--- src/rtl/mem_initiator_if.sv ---
// Bundles the signals that pass between mem_initiator and its neighbours.
// The core side is the req/rsp handshake and the memory side is the mem_itf bus.
// The master modport is the view from mem_initiator.
// The slave modport is the view from the core and the memory.
interface mem_initiator_if;
    logic        req_valid;
    logic        req_ready;
    logic        req_write;
    logic [31:0] req_addr;
    logic [3:0]  req_wmask;
    logic [31:0] req_wdata;

    logic        rsp_valid;
    logic        rsp_write;
    logic [31:0] rsp_rdata;

    logic        mem_read;
    logic        mem_write;
    logic [31:0] mem_addr;
    logic [3:0]  mem_wmask;
    logic [31:0] mem_wdata;
    logic [31:0] mem_rdata;
    logic        mem_resp;

    modport master (
        input  req_valid, req_write, req_addr, req_wmask, req_wdata,
        output req_ready,
        output rsp_valid, rsp_write, rsp_rdata,
        output mem_read, mem_write, mem_addr, mem_wmask, mem_wdata,
        input  mem_rdata, mem_resp
    );

    modport slave (
        output req_valid, req_write, req_addr, req_wmask, req_wdata,
        input  req_ready,
        input  rsp_valid, rsp_write, rsp_rdata,
        input  mem_read, mem_write, mem_addr, mem_wmask, mem_wdata,
        output mem_rdata, mem_resp
    );
endinterface

--- src/rtl/mem_initiator.sv ---
// Requester-side driver for the mem_itf read/write/resp protocol.
// Core requests are buffered in a small FIFO and issued one at a time.
// All memory bus signals are held stable until mem_resp.
// Each completion produces a one-cycle response pulse to the core.
// A stuck memory raises a sticky timeout flag, but the transaction is never aborted.
module mem_initiator #(
    parameter int QUEUE_DEPTH = 2,
    parameter int TIMEOUT     = 64
) (
    input  logic              clk,
    input  logic              rst,
    mem_initiator_if.master   bus,
    output logic              timeout_err
);

    localparam int PW = (QUEUE_DEPTH > 1) ? $clog2(QUEUE_DEPTH) : 1;
    localparam int CW = $clog2(QUEUE_DEPTH + 1);
    localparam int TW = (TIMEOUT > 0) ? $clog2(TIMEOUT + 1) : 1;

    localparam logic [PW-1:0] LAST_PTR = PW'(QUEUE_DEPTH - 1);
    localparam logic [CW-1:0] FULL_CNT = CW'(QUEUE_DEPTH);
    localparam logic [TW-1:0] TMAX     = TW'(TIMEOUT);

    typedef struct packed {
        logic        write;
        logic [29:0] word;
        logic [3:0]  wmask;
        logic [31:0] wdata;
    } req_t;

    typedef enum logic [1:0] {
        IDLE = 2'd0,
        BUSY = 2'd1,
        GAP  = 2'd2
    } state_t;

    req_t          fifo_mem [QUEUE_DEPTH];
    logic [PW-1:0] wr_ptr;
    logic [PW-1:0] rd_ptr;
    logic [CW-1:0] count;
    state_t        state;
    logic [TW-1:0] wait_cnt;

    req_t in_req;
    req_t head;
    logic push;
    logic pop;
    logic unused_addr_bits;

    // Readiness uses only the registered occupancy, so a pop on the same edge does not free a slot.
    assign bus.req_ready = (count < FULL_CNT);
    assign push          = bus.req_valid && bus.req_ready;
    // The head is issued from IDLE, and also at the single exit edge of GAP.
    assign pop           = (state != BUSY) && (count != '0);
    assign head          = fifo_mem[rd_ptr];

    assign in_req.write = bus.req_write;
    assign in_req.word  = bus.req_addr[31:2];
    assign in_req.wmask = bus.req_wmask;
    assign in_req.wdata = bus.req_wdata;

    // The byte offset is dropped, because the bus is word-aligned.
    assign unused_addr_bits = ^bus.req_addr[1:0];

    // Request storage. The payload needs no reset, because the count decides which entries are valid.
    always_ff @(posedge clk) begin
        if (push) begin
            fifo_mem[wr_ptr] <= in_req;
        end
    end

    // Pointers wrap explicitly at the last entry, so any depth stays in range.
    always_ff @(posedge clk) begin
        if (rst) begin
            wr_ptr <= '0;
            rd_ptr <= '0;
            count  <= '0;
        end else begin
            if (push) begin
                wr_ptr <= (wr_ptr == LAST_PTR) ? '0 : wr_ptr + 1'b1;
            end
            if (pop) begin
                rd_ptr <= (rd_ptr == LAST_PTR) ? '0 : rd_ptr + 1'b1;
            end
            case ({push, pop})
                2'b10:   count <= count + 1'b1;
                2'b01:   count <= count - 1'b1;
                default: count <= count;
            endcase
        end
    end

    // Issue/complete FSM. It owns every registered bus output, the response pulse and the stall watchdog.
    always_ff @(posedge clk) begin
        if (rst) begin
            state         <= IDLE;
            bus.mem_read  <= 1'b0;
            bus.mem_write <= 1'b0;
            bus.mem_addr  <= '0;
            bus.mem_wmask <= '0;
            bus.mem_wdata <= '0;
            bus.rsp_valid <= 1'b0;
            bus.rsp_write <= 1'b0;
            bus.rsp_rdata <= '0;
            wait_cnt      <= '0;
            timeout_err   <= 1'b0;
        end else begin
            bus.rsp_valid <= 1'b0;
            case (state)
                IDLE, GAP: begin
                    if (pop) begin
                        state         <= BUSY;
                        bus.mem_read  <= ~head.write;
                        bus.mem_write <= head.write;
                        bus.mem_addr  <= {head.word, 2'b00};
                        bus.mem_wmask <= head.write ? head.wmask : 4'b0000;
                        bus.mem_wdata <= head.write ? head.wdata : 32'h0;
                    end else begin
                        state <= IDLE;
                    end
                end
                BUSY: begin
                    if (bus.mem_resp) begin
                        state         <= GAP;
                        bus.mem_read  <= 1'b0;
                        bus.mem_write <= 1'b0;
                        bus.mem_wmask <= 4'b0000;
                        bus.rsp_valid <= 1'b1;
                        bus.rsp_write <= bus.mem_write;
                        bus.rsp_rdata <= bus.mem_write ? 32'h0 : bus.mem_rdata;
                        wait_cnt      <= '0;
                    end else if (TIMEOUT != 0) begin
                        if (wait_cnt != TMAX) begin
                            wait_cnt <= wait_cnt + 1'b1;
                        end
                        if (wait_cnt == TMAX - 1'b1) begin
                            timeout_err <= 1'b1;
                        end
                    end
                end
                default: begin
                    state <= IDLE;
                end
            endcase
        end
    end

endmodule

--- src/flat_wrapper.sv ---
// flat-port wrapper written by rule: the top's interface ports become plain ports
module mem_initiator_flat 
#(
    parameter int QUEUE_DEPTH = 2,
    parameter int TIMEOUT     = 64
)
  (clk, rst, timeout_err, bus_req_valid, bus_req_write, bus_req_addr, bus_req_wmask, bus_req_wdata, bus_req_ready, bus_rsp_valid, bus_rsp_write, bus_rsp_rdata, bus_mem_read, bus_mem_write, bus_mem_addr, bus_mem_wmask, bus_mem_wdata, bus_mem_rdata, bus_mem_resp);
  mem_initiator_if bus_i ();
  input  logic clk;
  input  logic rst;
  output logic timeout_err;
  input wire logic [$bits(bus_i.req_valid)-1:0] bus_req_valid;
  input wire logic [$bits(bus_i.req_write)-1:0] bus_req_write;
  input wire logic [$bits(bus_i.req_addr)-1:0] bus_req_addr;
  input wire logic [$bits(bus_i.req_wmask)-1:0] bus_req_wmask;
  input wire logic [$bits(bus_i.req_wdata)-1:0] bus_req_wdata;
  output wire logic [$bits(bus_i.req_ready)-1:0] bus_req_ready;
  output wire logic [$bits(bus_i.rsp_valid)-1:0] bus_rsp_valid;
  output wire logic [$bits(bus_i.rsp_write)-1:0] bus_rsp_write;
  output wire logic [$bits(bus_i.rsp_rdata)-1:0] bus_rsp_rdata;
  output wire logic [$bits(bus_i.mem_read)-1:0] bus_mem_read;
  output wire logic [$bits(bus_i.mem_write)-1:0] bus_mem_write;
  output wire logic [$bits(bus_i.mem_addr)-1:0] bus_mem_addr;
  output wire logic [$bits(bus_i.mem_wmask)-1:0] bus_mem_wmask;
  output wire logic [$bits(bus_i.mem_wdata)-1:0] bus_mem_wdata;
  input wire logic [$bits(bus_i.mem_rdata)-1:0] bus_mem_rdata;
  input wire logic [$bits(bus_i.mem_resp)-1:0] bus_mem_resp;
  assign bus_i.req_valid = bus_req_valid;
  assign bus_i.req_write = bus_req_write;
  assign bus_i.req_addr = bus_req_addr;
  assign bus_i.req_wmask = bus_req_wmask;
  assign bus_i.req_wdata = bus_req_wdata;
  assign bus_req_ready = bus_i.req_ready;
  assign bus_rsp_valid = bus_i.rsp_valid;
  assign bus_rsp_write = bus_i.rsp_write;
  assign bus_rsp_rdata = bus_i.rsp_rdata;
  assign bus_mem_read = bus_i.mem_read;
  assign bus_mem_write = bus_i.mem_write;
  assign bus_mem_addr = bus_i.mem_addr;
  assign bus_mem_wmask = bus_i.mem_wmask;
  assign bus_mem_wdata = bus_i.mem_wdata;
  assign bus_i.mem_rdata = bus_mem_rdata;
  assign bus_i.mem_resp = bus_mem_resp;
  mem_initiator #(.QUEUE_DEPTH(QUEUE_DEPTH), .TIMEOUT(TIMEOUT)) u_core (.clk(clk), .rst(rst), .bus(bus_i), .timeout_err(timeout_err));
endmodule
--- config.mk ---
export PLATFORM = ihp-sg13g2
export DESIGN_NAME = mem_initiator_flat
export DESIGN_NICKNAME = d
export VERILOG_FILES = /design/src/rtl/mem_initiator_if.sv /design/src/rtl/mem_initiator.sv /design/src/flat_wrapper.sv
export SDC_FILE = /design/constraint.sdc
export NUM_CORES = 1
export LEC_CHECK = 0
export BUFFER_PORTS_ARGS = -buffer_cell sg13g2_buf_2
export CAP_MARGIN = 20
export CORE_ASPECT_RATIO = 0.8
export CORE_MARGIN = 20
export CORE_UTILIZATION = 45
export CTS_CLUSTER_DIAMETER = 30
export CTS_CLUSTER_SIZE = 5
export DETAILED_ROUTE_END_ITERATION = 7
export PLACE_DENSITY = 0.74
export SLEW_MARGIN = 15
export SYNTH_ARGS = -nofsm -noshare
export SYNTH_HDL_FRONTEND = slang
export SYNTH_SLANG_ARGS = --single-unit
--- constraint.sdc ---
create_clock -name clk -period 1.05 [get_ports clk]
set_input_delay 0.21 -clock clk [delete_from_list [all_inputs] [get_ports clk]]
set_output_delay 0.21 -clock clk [all_outputs]
set_load 0.03 [all_outputs]
==> results summary, run 1 <==
The count of endpoints failing hold in the final timing report is 0. The cell count after synthesis came out at 868. The sequential area share after synthesis came out at between 60% and 70%. The post-synthesis average cell area came out at approximately 23 um2. The half-perimeter wire length after detailed placement came out at 29500 um. Summed over all layers, the global routing overflow is 0. The arrival time at the worst endpoint came out at between 1000 and 1500 ps.

The count of pins on the block boundary is about 210. The first global-routing pass estimated 63900 um of wire. The initial core utilization came out at 46.0%.

CTS placed an instance of buf_8 at the clock tree root. The number of clock sinks is roughly 250. The number of global-route vias before repair came to 8744. The floorplan die area is ~63000 um2. The time the worst path needs with I/O delays and setup came out at around 1000 ps.

The number of max-cap violations came out at 0. The count of nets left with antenna violations once routing finished came out at 0. The worst register-to-register path begins at u_core.state[0]$_SDFFE_PP0P_. The final total power came out at 0.0364 W. At the later pin of the worst-skew pair, clock insertion delay measures roughly 400 ps.

The final layout net count came out at around 1.6k. The cell depth of the worst min-delay path came out at 2. The total count of max-transition violations in the final report is 0.

The worst-case IR drop observed on VDD is 12.2 mV. The share of the core filled with cells is roughly 69%. The diode insertion count for antenna repair came out at 0. In the post-synthesis netlist, the biggest area contributors are dfrbpq_1 (61%), mux2_1 (18%), nor2_1 (3.8%), nand3b_1 (2.1%), a21oi_1 (2.0%). The number of distinct library cells after synthesis is 34.

The floorplan row count came out at roughly 50. The area of the mapped netlist came out at roughly 20000 um2. The ratio of routed vias to standard cells is between 5 and 6. At the worst endpoint, the required time is about 1300 ps. Relative to the synthesized area, the layout overhead comes to 50.4%. The worst max-slew margin expressed relative to the limit came out at 92.2%.

In this run the power density over the cells is between 1000 and 1500 nW/um2. Wires add up to ~42000 um. The clock transition at the register clock pins on the worst setup and hold paths after CTS came out at about 20 ps. Setup slack on the worst reg-to-reg path comes out at 30 ps. The routed layout has about 8k vias. Across every metal layer, demand over resource in global routing totals approximately 8.7%.

The maximum operating frequency is slightly below 1 GHz. The clock skew after layout is 5.13 ps. The startpoint identified for the worst hold timing path is bus_req_wmask[2]. The flow ran to the end, but the final reports show violations. TritonCTS built the clock tree. After synthesis, the most frequently instantiated cells are dfrbpq_1 (251), mux2_1 (202), nor2_1 (105). The setup total negative slack came out at 0 ps. The DRC violation count after routing came out at 0. The final reports fail on max-fanout violations.

The cell with the most instances after synthesis is dfrbpq_1. The synthesized design spends more area on one cell type than any other, namely dfrbpq_1. The pre-antenna-repair detailed-routing pass consisted of 4 iterations. The fraction of layout cells with a size suffix above 1 came out at 25.4%. The routability congestion estimate from global placement came out at 0.563. The number of tapcells is 0. The post-place setup slack came out at -78.1 ps.

The critical path in this run is classified as register to register. The tightest min-delay check is of the primary input to register type. In the synthesized netlist the dominant register cell turns out to be dfrbpq_1.

The deepest clock path buffer count came out at 3. The number of endpoints failing setup at the final stage came out at 0. The analysis attributes to cell leakage a power of between 1000 and 1500 nW. The final worst-path cycle share is between 90 and 100%. The count of buffers from port buffering came out at 206.

The die height came out at around 230 um. The number of max-fanout violations in the final report is 1. The register bit count reported by yosys is roughly 250. The initial antenna violation count came out at 0. The sort of element at the end of the critical path is a register. The average wire per standard cell is about 27 um. The share of Yosys cell area claimed by the top area cell type is 61.4%. The first-iteration detailed-routing DRC count came out at 310. The critical-path maximum fanout came out at 8. The die extent in x is roughly 280 um. The number of cells on the worst reg-to-reg path is 6. The sink of the worst hold path is u_core.fifo_mem[0][34]$_DFFE_PP_. The largest net degree at the start of global routing is 17. The end of the worst register-to-register path is u_core.bus.rsp_rdata[17]$_SDFFE_PP0P_. STA classifies the critical path startpoint as a register. The transition at the pin with the smallest max-transition slack came out at a little under 200 ps.

For this run, the number of Yosys warnings is 1. In this run the number of H-tree levels came out at 4. The worst path setup slack after routing came out at between 20 and 30 ps. The area of the core is around 44000 um2. The number of clock buffers inserted by TritonCTS is 85.
-- cell type report --
type / count / area, um2
Inverter: 7 / 45.4
Clock buffer: 99 / 4430
Timing Repair Buffer: 407 / 4540
Tie cell: 253 / 1840
Clock inverter: 39 / 238
Multi-Input combinational cell: 536 / 6720
Fill cell: 1822 / 13500
Sequential cell: 251 / 12300
-- sequential cells by signal (all words and copies together), names as in the netlist, 2 cells and up, named ones only --
signal,flops
u_core.wait_cnt,7
u_core.bus.rsp_rdata,32
u_core.bus.mem_addr,30
u_core.count,2
u_core.bus.mem_wdata,32
u_core.state,2
u_core.bus.mem_wmask,4
u_core.fifo_mem,134
-- routing by layer --
layer   vias up  routed length [um]  global-route usage (%)  part of all wire (%)
Metal5        -                   8                       0                 0.019
Metal4        2                 531                       0                   1.3
Metal3      108               18200                    13.6                    43
Metal2     3585               23500                    22.2                    56
Metal1     4380                   -                       -                     -
-- critical path, cell delays in order (launching register included) --
cell and delay [ps]:
dfrbpq_2 210, nand3b_1 160, buf_8 130, buf_2 120, buf_1 100, nand2_1 50, a21oi_1 110
-- how the worst max path moves through the flow --
stage | startpoint | endpoint | cells past startpoint | slack, ps
4_1_cts | u_core.state[0]$_SDFFE_PP0P_ | u_core.wait_cnt[5]$_SDFFE_PP0P_ | 5 | 10
6_report | u_core.state[0]$_SDFFE_PP0P_ | u_core.bus.rsp_rdata[17]$_SDFFE_PP0P_ | 6 | 30
2_1_floorplan | u_core.count[1]$_SDFFE_PP0P_ | u_core.fifo_mem[0][36]$_DFFE_PP_ | 7 | 120
3_3_place_gp | bus_req_valid | u_core.fifo_mem[0][43]$_DFFE_PP_ | 6 | -70
3_5_place_dp | bus_req_valid | u_core.fifo_mem[0][44]$_DFFE_PP_ | 6 | -80
5_1_grt | u_core.state[0]$_SDFFE_PP0P_ | u_core.bus.rsp_rdata[17]$_SDFFE_PP0P_ | 6 | -20
-- cells by family (layout without fill, tap and decap cells) --
logic type                Yosys count  after routing  share of synthesized area (%)
other                               2            253                         0.0725
and+or+nand+nor                   246            246                           10.6
AOI/OAI and AO/OA                  83             83                           4.07
DFF                               251            251                           61.4
buffers and inverters              79            552                           5.08
xor gates and xnor gates            4              4                          0.290
muxes                             203            203                           18.4
-- metrics by stage --
stage	hold WS (ps)	instance area, um2	std cells
final	28.4	30100	1592
after global placement	278	24100	1375
after CTS	0.0948	30000	1583
after floorplan	299	21800	1119
after global routing	0.358	30100	1592
after detailed placement	284	24100	1375
-- report_power, final --
group | total [W] | internal (W) | switching [W]
clock network | 0.0181 | 0.0136 | 0.00450
logic | 0.00305 | 0.00177 | 0.00128
registers | 0.0152 | 0.0148 | 0.000494
total | 0.0364 | 0.0301 | 0.00628
-- timing repair --
| item | in CTS | in global routing |
|---|---|---|
| hold endpoints to repair | 98 | 4 |
| setup buffers | 0 | 6 |
| hold buffers | 70 | 3 |
| pin swaps | 0 | 5 |
| gates resized for setup | 11 | 10 |
| endpoints found under the setup margin | 74 | 86 |
-- cells in the final DEF, fill, tap and decap left out, types with 2 or more instances in the layout --
cell,n
dfrbpq_2,4
mux2_1,202
nand2b_1,3
nor3_1,31
nand2_2,5
nor4_1,6
buf_1,63
nand4_1,2
tiehi,251
inv_1,30
buf_2,233
inv_2,15
buf_8,28
tielo,2
dlygate4sd3_1,73
o21ai_1,4
nor3_2,3
buf_4,13
a22oi_1,33
dfrbpq_1,247
a21oi_1,45
nand3b_1,33
or2_1,2
nand3_1,11
buf_16,96
xor2_1,3
nor2_2,3
nand2_1,40
nor2_1,103
Power figures use the tool's default switching activity.
==> inputs of run 2 (changes only) <==
--- a/config.mk
+++ b/config.mk
@@ -7,7 +7,6 @@
 export LEC_CHECK = 0
 export BUFFER_PORTS_ARGS = -buffer_cell sg13g2_buf_2
 export CAP_MARGIN = 20
-export CORE_ASPECT_RATIO = 0.8
 export CORE_MARGIN = 20
 export CORE_UTILIZATION = 45
 export CTS_CLUSTER_DIAMETER = 30
==> results summary, run 2 (synthesis gave the netlist of run 1 again) <==
The total routing resource utilization after global routing was 8.51% (was 8.71%). The post-route cell area is 30500 um2 (was 30100 um2). The number of global-route vias before repair is 8770 (was 8744). The signed area change from the synthesized netlist to the final layout is 52.4% (was 50.4%). The half-perimeter wire length after detailed placement is 29300 um (was 29500 um). The total count of max-transition violations in the final report came to 0 (unchanged). The largest net degree at the start of global routing is 17 (unchanged). The clock skew after layout was 6.71 ps (was 5.13 ps). Crit-path cells: nand2b_1, nor2_2, buf_8, buf_8, nand3b_1, a21oi_1 (was nand3b_1, buf_8, buf_2, buf_1, nand2_1, a21oi_1). The number of max-cap violations came out at 0 (unchanged).

The cell area reported after detailed placement came out at 24000 um2 (was 24100 um2). The worst max-slew margin expressed relative to the limit came out at 91.3% (was 92.2%). The time the worst path needs with I/O delays and setup came out at 1000 ps (was 1020 ps). The worst-case vdd ir drop came out at 20.2 mV (was 12.2 mV). The die height came to 251 um (was 229 um). Among the stages of the critical path, the cell type that occurs most often is buf_8. The worst hold-check path type is primary input to register (unchanged). The floorplan die area came out at 63000 um2 (was 63100 um2). The library cell used as clock root buffer is buf_8 (unchanged). The floorplan row count came out at 55 (was 49). The routability congestion estimate from global placement is 0.529 (was 0.563). The flip-flop count of the largest register, all copies and words added is 134 (unchanged). The transition at the pin with the smallest max-transition slack came out at 219 ps (was 195 ps). The first-iteration detailed-routing DRC count came to 255 (was 310). The count of pins on the block boundary is 211 (unchanged). The number of standard cells in the final layout excluding fillers is 1601 (was 1592). The diode insertion count for antenna repair came to 0 (unchanged). The cell with the biggest individual delay on the critical path was dfrbpq_1 (was dfrbpq_2). The register name with the most flops is u_core.fifo_mem (unchanged).

The maximum operating frequency is 0.998 GHz (was 0.980 GHz). The most common cell after layout, fill and taps aside is tiehi (unchanged). The wire length reported by the detailed router came out at 41900 um (was 42300 um). The cell depth of the worst min-delay path came out at 2 (unchanged). The fraction of layout cells with a size suffix above 1 came out at 26.4% (was 25.4%).

The critical path startpoint category is a register (unchanged). The initial core utilization is 45.7% (was 46.0%). The number of clock buffers inserted by TritonCTS came out at 94 (was 85). The deepest clock path buffer count is 3 (unchanged).

The count of endpoints failing hold in the final timing report is 0 (unchanged). The clock insertion delay at the later pin of the skew report is 390 ps (about the same). The worst-case register-to-register setup slack is 50 ps (was 30 ps).

Leading cell types in the layout, fill and taps excluded: tiehi (251), dfrbpq_1 (248), buf_2 (227), mux2_1 (202), nor2_1 (103) (was tiehi (251), dfrbpq_1 (247), buf_2 (233), mux2_1 (202), nor2_1 (103)). The final worst-path cycle share was 95.4% (was 97.2%). The ratio of routed vias to standard cells came out at 5.10 (was 5.07).

The count of buffers from port buffering is 206 (unchanged). Setup repair after global routing could not meet its margin everywhere. Largest registers ranked by flip-flop count: u_core.fifo_mem (134), u_core.bus.mem_wdata (32), u_core.bus.rsp_rdata (32) (unchanged).

The sink of the worst hold path is u_core.fifo_mem[1][1]$_DFFE_PP_ (was u_core.fifo_mem[0][34]$_DFFE_PP_). The startpoint of the most critical register-to-register path is u_core.state[0]$_SDFFE_PP0P_ (unchanged). The initial antenna violation count is 0 (unchanged).

The sort of element at the end of the critical path is a register (unchanged). The end of the worst register-to-register path is u_core.bus.rsp_rdata[27]$_SDFFE_PP0P_ (was u_core.bus.rsp_rdata[17]$_SDFFE_PP0P_). Outcome: complete, but fails checks (unchanged). The number of cells on the worst reg-to-reg path came out at 6 (unchanged).

The startpoint of the worst hold path is bus_req_wdata[1] (was bus_req_wmask[2]). The CTS tree is built (unchanged). The delay contributed by the slowest stage of the critical path came out at 220 ps (was 210 ps). The die extent in x came out at 251 um (was 276 um). The number of iterations in the first detailed-routing pass is 4 (unchanged). The number of levels the H-tree was split into is 4 (unchanged). The count of vias placed by the detailed router is 8170 (was 8075). The required time at the endpoint of the critical path came out at 1290 ps (was 1300 ps). The critical-path maximum fanout is 8 (unchanged). The cell area power density was 1220 nW/um2 (was 1210 nW/um2). The total global routing overflow is 0 (unchanged). The number of clock sinks came out at 251 (unchanged).

Violated checks: max-fanout violations (unchanged). The final layout net count came out at 1652 (was 1646). The global-route wire length before repair is 62100 um (was 63900 um). The average wire per standard cell is 26.2 um (was 26.5 um).

The number of tapcells came out at 0 (unchanged). The number of max-fanout violations in the final report came to 1 (unchanged). The number of endpoints failing setup at the final stage came to 0 (unchanged). The DRC violation count after routing is 0 (unchanged). The area of the core is 43800 um2 (was 43600 um2). The clock transition at the register clock pins on the worst setup and hold paths after CTS is 20 ps (about the same).

The filler cell count came out at 1876 (was 1822). The instance count after placement with tap cells included is 1363 (was 1375). The static leakage power is 1140 nW (was 1150 nW). The start-to-end type of the worst setup path is register to register (unchanged).

The arrival time at the worst endpoint is 1240 ps (was 1270 ps). The final antenna-violating net count came out at 0 (unchanged).
-- run 2: worst max path at each step --
stage	start	endpoint	slack (ps)	cells past startpoint
final	u_core.state[0]$_SDFFE_PP0P_	u_core.bus.rsp_rdata[27]$_SDFFE_PP0P_	50	6
after global routing	u_core.state[0]$_SDFFE_PP0P_	u_core.bus.rsp_rdata[27]$_SDFFE_PP0P_	-20	6
after CTS	u_core.bus.mem_write$_SDFFE_PP0P_	bus_mem_write	-2	2
after detailed placement	bus_req_valid	u_core.fifo_mem[0][44]$_DFFE_PP_	-80	6
after global placement	bus_req_valid	u_core.fifo_mem[0][37]$_DFFE_PP_	-90	6
after floorplan	u_core.count[1]$_SDFFE_PP0P_	u_core.fifo_mem[0][36]$_DFFE_PP_	120	7
-- run 2: final cells by class --
cell class / count / area (um2) / area share (%)
timing repair buffer: 404 / 4700 / 15.4
clock buffer: 109 / 4660 / 15.3
multi-input combinational: 536 / 6700 / 22.0
tie: 253 / 1840 / 6.02
clock inverter: 41 / 259 / 0.850
sequential: 251 / 12300 / 40.3
inverter: 7 / 45.4 / 0.149
-- run 2: metal layers --
layer / routed length (um) / global-route usage [%] / vias up / part of all wire [%]
Metal5: 0 / 0 / - / 0
Metal4: 712 / 0.0279 / 0 / 1.7
Metal3: 17800 / 13.2 / 126 / 42
Metal2: 23400 / 21.7 / 3637 / 56
Metal1: - / - / 4407 / -
-- run 2: through the flow --
stage / hold WS, ps / setup TNS [ps] / utilization (%) / total power, W / setup WS [ps]
3_5_place_dp: 284 / -3260 / 54.9 / 0.0181 / -84.9
2_1_floorplan: 299 / 0 / - / 0.0172 / 124
4_1_cts: 0.0141 / -2.24 / 68.6 / 0.0373 / -2.24
3_3_place_gp: 278 / -3710 / 54.9 / 0.0180 / -93.4
6_report: 29.8 / 0 / 69.6 / 0.0373 / 48.2
5_1_grt: 0.127 / -59.3 / 69.6 / 0.0383 / -24.9
-- run 2: report_power, final --
part	total (W)	internal [W]	switching, W
registers	0.0152	0.0148	0.000492
clock network	0.0189	0.0143	0.00467
logic	0.00311	0.00182	0.00129
total	0.0373	0.0308	0.00645
-- run 2: repair_timing --
action,in CTS,in global routing
gates resized for setup,16,18
setup buffers,2,11
hold buffers,60,15
endpoints found under the setup margin,82,130
hold endpoints to repair,82,17
pin swaps,1,4
-- run 2: critical path, delay by kind of cell, from the launching register on --
family / cells / cell delay [ps]
compound gates: 1 / 150
buf+inv: 2 / 180
simple gates: 3 / 290
flops: 1 / 220
==> inputs of run 3 (changes only) <==
--- a/config.mk
+++ b/config.mk
@@ -5,6 +5,7 @@
 export SDC_FILE = /design/constraint.sdc
 export NUM_CORES = 1
 export LEC_CHECK = 0
+export ABC_AREA = 1
 export BUFFER_PORTS_ARGS = -buffer_cell sg13g2_buf_2
 export CAP_MARGIN = 20
 export CORE_MARGIN = 20
==> results summary, run 3 <==
The leading area contributor after synthesis is dfrbpq_1 (unchanged). Most used standard cells in the synthesized netlist: dfrbpq_1 (251), nand2_1 (184), o21ai_1 (172) (was dfrbpq_1 (251), mux2_1 (202), nor2_1 (105)). The deepest clock path buffer count is 3 (unchanged). The die extent in x was 249 um (was 251 um). The wire length reported by the detailed router came out at 43100 um (was 41900 um).

The required time at the endpoint of the critical path came out at 1310 ps (was 1290 ps). The static leakage power is 1070 nW (was 1140 nW). The register bit count reported by yosys is 251 (unchanged). The filler cell count came to 1802 (was 1876). The number of tapcells came out at 0 (unchanged).

The count of endpoints failing hold in the final timing report came out at 0 (unchanged). The clock insertion delay at the later pin of the skew report is 390 ps (about the same). The worst path setup slack after routing came to 18.2 ps (was 48.2 ps). The diode insertion count for antenna repair came to 0 (unchanged).

The number of clock buffers inserted by TritonCTS is 94 (unchanged). The worst-case register-to-register setup slack is 20 ps (was 50 ps). The number of endpoints failing setup at the final stage is 0 (unchanged). The post-place setup slack came out at -87.1 ps (was -84.9 ps). The initial core utilization was 46.1% (was 45.7%). The transition at the pin with the smallest max-transition slack is 228 ps (was 219 ps). The area of the mapped netlist is 19700 um2 (was 20000 um2). The most frequent cell on the critical path is nor2_2 (was buf_8). The critical path startpoint category is a register (unchanged). The routability congestion estimate from global placement is 0.538 (was 0.529).

The total count of max-transition violations in the final report is 0 (unchanged). The DRC violation count after routing is 0 (unchanged). The signed area change from the synthesized netlist to the final layout is 54.3% (was 52.4%). Largest registers ranked by flip-flop count: u_core.fifo_mem (134), u_core.bus.mem_wdata (32), u_core.bus.rsp_rdata (32) (unchanged).

The share of Yosys cell area claimed by the top area cell type is 62.6% (was 61.4%). The time the worst path needs with I/O delays and setup is 1030 ps (was 1000 ps). The most common cell after layout, fill and taps aside is tiehi (unchanged). The sink of the worst hold path is u_core.fifo_mem[0][11]$_DFFE_PP_ (was u_core.fifo_mem[1][1]$_DFFE_PP_). The start-to-end type of the worst setup path is register to register (unchanged). The worst-case vdd ir drop is 29.2 mV (was 20.2 mV).

The post-synthesis average cell area is 17.5 um2 (was 23.1 um2). Violated checks: max-fanout violations (unchanged). The final worst-path cycle share came out at 98.3% (was 95.4%). The sequential area share after synthesis came to 62.6% (was 61.4%). The maximum operating frequency is 0.969 GHz (was 0.998 GHz). The setup total negative slack came out at 0 ps (unchanged). The clock skew after layout is 8.70 ps (was 6.71 ps). The die height is 249 um (was 251 um).

The average wire per standard cell is 23.2 um (was 26.2 um). The largest net degree at the start of global routing is 17 (unchanged). The half-perimeter wire length after detailed placement came to 29500 um (was 29300 um).

The number of distinct library cells after synthesis came out at 24 (was 34). The register name with the most flops is u_core.fifo_mem (unchanged). The area of the core came out at 42600 um2 (was 43800 um2). The CTS tree is built (unchanged). The count of pins on the block boundary is 211 (unchanged). The delay contributed by the slowest stage of the critical path came out at 190 ps (was 220 ps).

Outcome: complete, but fails checks (unchanged). The total global routing overflow is 0 (unchanged). The startpoint of the most critical register-to-register path is u_core.count[1]$_SDFFE_PP0P_ (was u_core.state[0]$_SDFFE_PP0P_). The cell with the biggest individual delay on the critical path was dfrbpq_2 (was dfrbpq_1). The clock transition at the register clock pins on the worst setup and hold paths after CTS is 20 ps (about the same). Crit-path cells: nor2_2, nor2_2, inv_4, nor2_2, buf_8, buf_1, buf_1, nand2b_1, a21oi_1 (was nand2b_1, nor2_2, buf_8, buf_8, nand3b_1, a21oi_1).

The gate count after technology mapping came out at 1121 (was 868). The total routing resource utilization after global routing is 9.04% (was 8.51%). The worst max-slew margin expressed relative to the limit was 90.9% (was 91.3%). The number of levels the H-tree was split into is 4 (unchanged).

The count of vias placed by the detailed router is 9433 (was 8170). Setup repair after global routing missed its margin: yes (unchanged). The count of buffers from port buffering came out at 206 (unchanged).

The first-iteration detailed-routing DRC count came to 454 (was 255). The startpoint of the worst hold path was bus_req_wdata[11] (was bus_req_wdata[1]). The floorplan row count was 54 (was 55).

The cell depth of the worst min-delay path is 3 (was 2). Leading cell types in the layout, fill and taps excluded: tiehi (251), dfrbpq_1 (249), buf_2 (236), nand2_1 (177), o21ai_1 (172) (was tiehi (251), dfrbpq_1 (248), buf_2 (227), mux2_1 (202), nor2_1 (103)). Cell types with the largest area share after synthesis: dfrbpq_1 (63%), o21ai_1 (7.9%), nand2_1 (6.8%), a21oi_1 (6.5%), nor2b_1 (3.0%) (was dfrbpq_1 (61%), mux2_1 (18%), nor2_1 (3.8%), nand3b_1 (2.1%), a21oi_1 (2.0%)). The cell area power density is 1280 nW/um2 (was 1220 nW/um2). The floorplan die area came to 62000 um2 (was 63000 um2).

The fraction of layout cells with a size suffix above 1 came out at 24.5% (was 26.4%). The number of global-route vias before repair came to 9798 (was 8770). The number of max-cap violations came out at 0 (unchanged). The end of the worst register-to-register path is u_core.bus.mem_wdata[2]$_SDFFE_PP0P_ (was u_core.bus.rsp_rdata[27]$_SDFFE_PP0P_). The final antenna-violating net count is 0 (unchanged).

The number of max-fanout violations in the final report came out at 1 (unchanged). The global-route wire length before repair came out at 65900 um (was 62100 um). The ratio of routed vias to standard cells came out at 5.07 (was 5.10). The library cell used as clock root buffer is buf_8 (unchanged). The final layout net count is 1913 (was 1652). The worst hold-check path type is primary input to register (unchanged). The number of iterations in the first detailed-routing pass was 4 (unchanged). The total of warnings raised by yosys is 1 (unchanged).

The flip-flop count of the largest register, all copies and words added is 134 (unchanged). The number of clock sinks was 251 (unchanged). The critical-path maximum fanout came out at 6 (was 8). The arrival time at the worst endpoint is 1300 ps (was 1240 ps). The cell with the most instances after synthesis is dfrbpq_1 (unchanged).

The sort of element at the end of the critical path was a register (unchanged). The number of cells on the worst reg-to-reg path came out at 9 (was 6). The initial antenna violation count is 0 (unchanged). The most instantiated flip-flop cell in the synthesis netlist is dfrbpq_1 (unchanged).
run 3: changes by cell type after synthesis, moves of 5 or more:
cell / change
a21oi_1: +95
o21ai_1: +168
nand3b_1: -33
nor4_1: -5
buf_2: -16
inv_1: +75
nand2_1: +143
mux2_1: -202
nand2b_1: +37
nor2_1: -53
buf_1: +27
nor2b_1: +64
nand3_1: -7
nor3_1: -27
run 3: repair_timing:
action,4_1_cts,5_1_grt
pin swaps,2,5
cloned,0,0
endpoints found under the hold margin,64,7
setup endpoints to repair,30,96
setup buffers,2,12
hold buffers,50,6
resized for setup,13,37
run 3: worst max path at each step:
stage	startpoint	to	depth (start not counted)
global route	u_core.count[1]$_SDFFE_PP0P_	u_core.bus.mem_wdata[2]$_SDFFE_PP0P_	9
CTS	u_core.count[1]$_SDFFE_PP0P_	u_core.bus.mem_addr[30]$_SDFFE_PP0P_	7
finish	u_core.count[1]$_SDFFE_PP0P_	u_core.bus.mem_wdata[2]$_SDFFE_PP0P_	9
global placement	bus_req_valid	u_core.fifo_mem[1][57]$_DFFE_PP_	8
detailed placement	u_core.count[1]$_SDFFE_PP0P_	u_core.bus.mem_wdata[15]$_SDFFE_PP0P_	8
floorplan	u_core.count[1]$_SDFFE_PP0P_	u_core.bus.mem_wdata[31]$_SDFFE_PP0P_	10
run 3: final cells by class:
type	count	area [um2]	area share, %
inverter	83	468	1.54
sequential	251	12300	40.6
multi-input combinational	705	6130	20.2
timing repair buffer	420	4700	15.5
clock inverter	40	261	0.861
clock buffer	108	4640	15.3
tie	253	1840	6.05
run 3: routing by layer:
metal / part of all wire (%) / vias to the layer above / wire length, um / track usage (%)
Metal1: - / 5079 / - / -
Metal2: 57 / 4175 / 24700 / 24.1
Metal3: 40 / 179 / 17100 / 13.1
Metal4: 2.8 / 0 / 1220 / 0.226
Metal5: 0 / - / 0 / 0
run 3: worst max-delay path: cells and delay by family, from the launching register on:
kind	cells	cell delay, ps
compound gates	1	60
buf+inv	4	330
flops	1	190
simple gates	4	320
run 3: power breakdown:
part | switching, W | internal [W]
combinational | 0.00251 | 0.00198
clock | 0.00469 | 0.0142
sequential | 0.000518 | 0.0149
total | 0.00772 | 0.0311
run 3: kinds of logic after synthesis:
family / after synthesis / synth area share [%]
flops: 251 / 62.6
xor+xnor: 1 / 0.0738
simple gates: 358 / 14.4
other cells: 2 / 0.0738
buf+inv: 163 / 6.58
compound gates: 346 / 16.3
run 3: through the flow:
step / power, W / std cells / utilization (%) / hold slack [ps] / area, um2
5_1_grt: 0.0399 / 1860 / 71.2 / 1.09 / 30300
2_1_floorplan: 0.0180 / 1372 / - / 263 / 21500
6_report: 0.0388 / 1860 / 71.2 / 24.6 / 30300
3_3_place_gp: 0.0194 / 1641 / 56.7 / 275 / 24200
3_5_place_dp: 0.0195 / 1642 / 56.7 / 277 / 24200
4_1_cts: 0.0387 / 1842 / 70.3 / 0.000860 / 30000
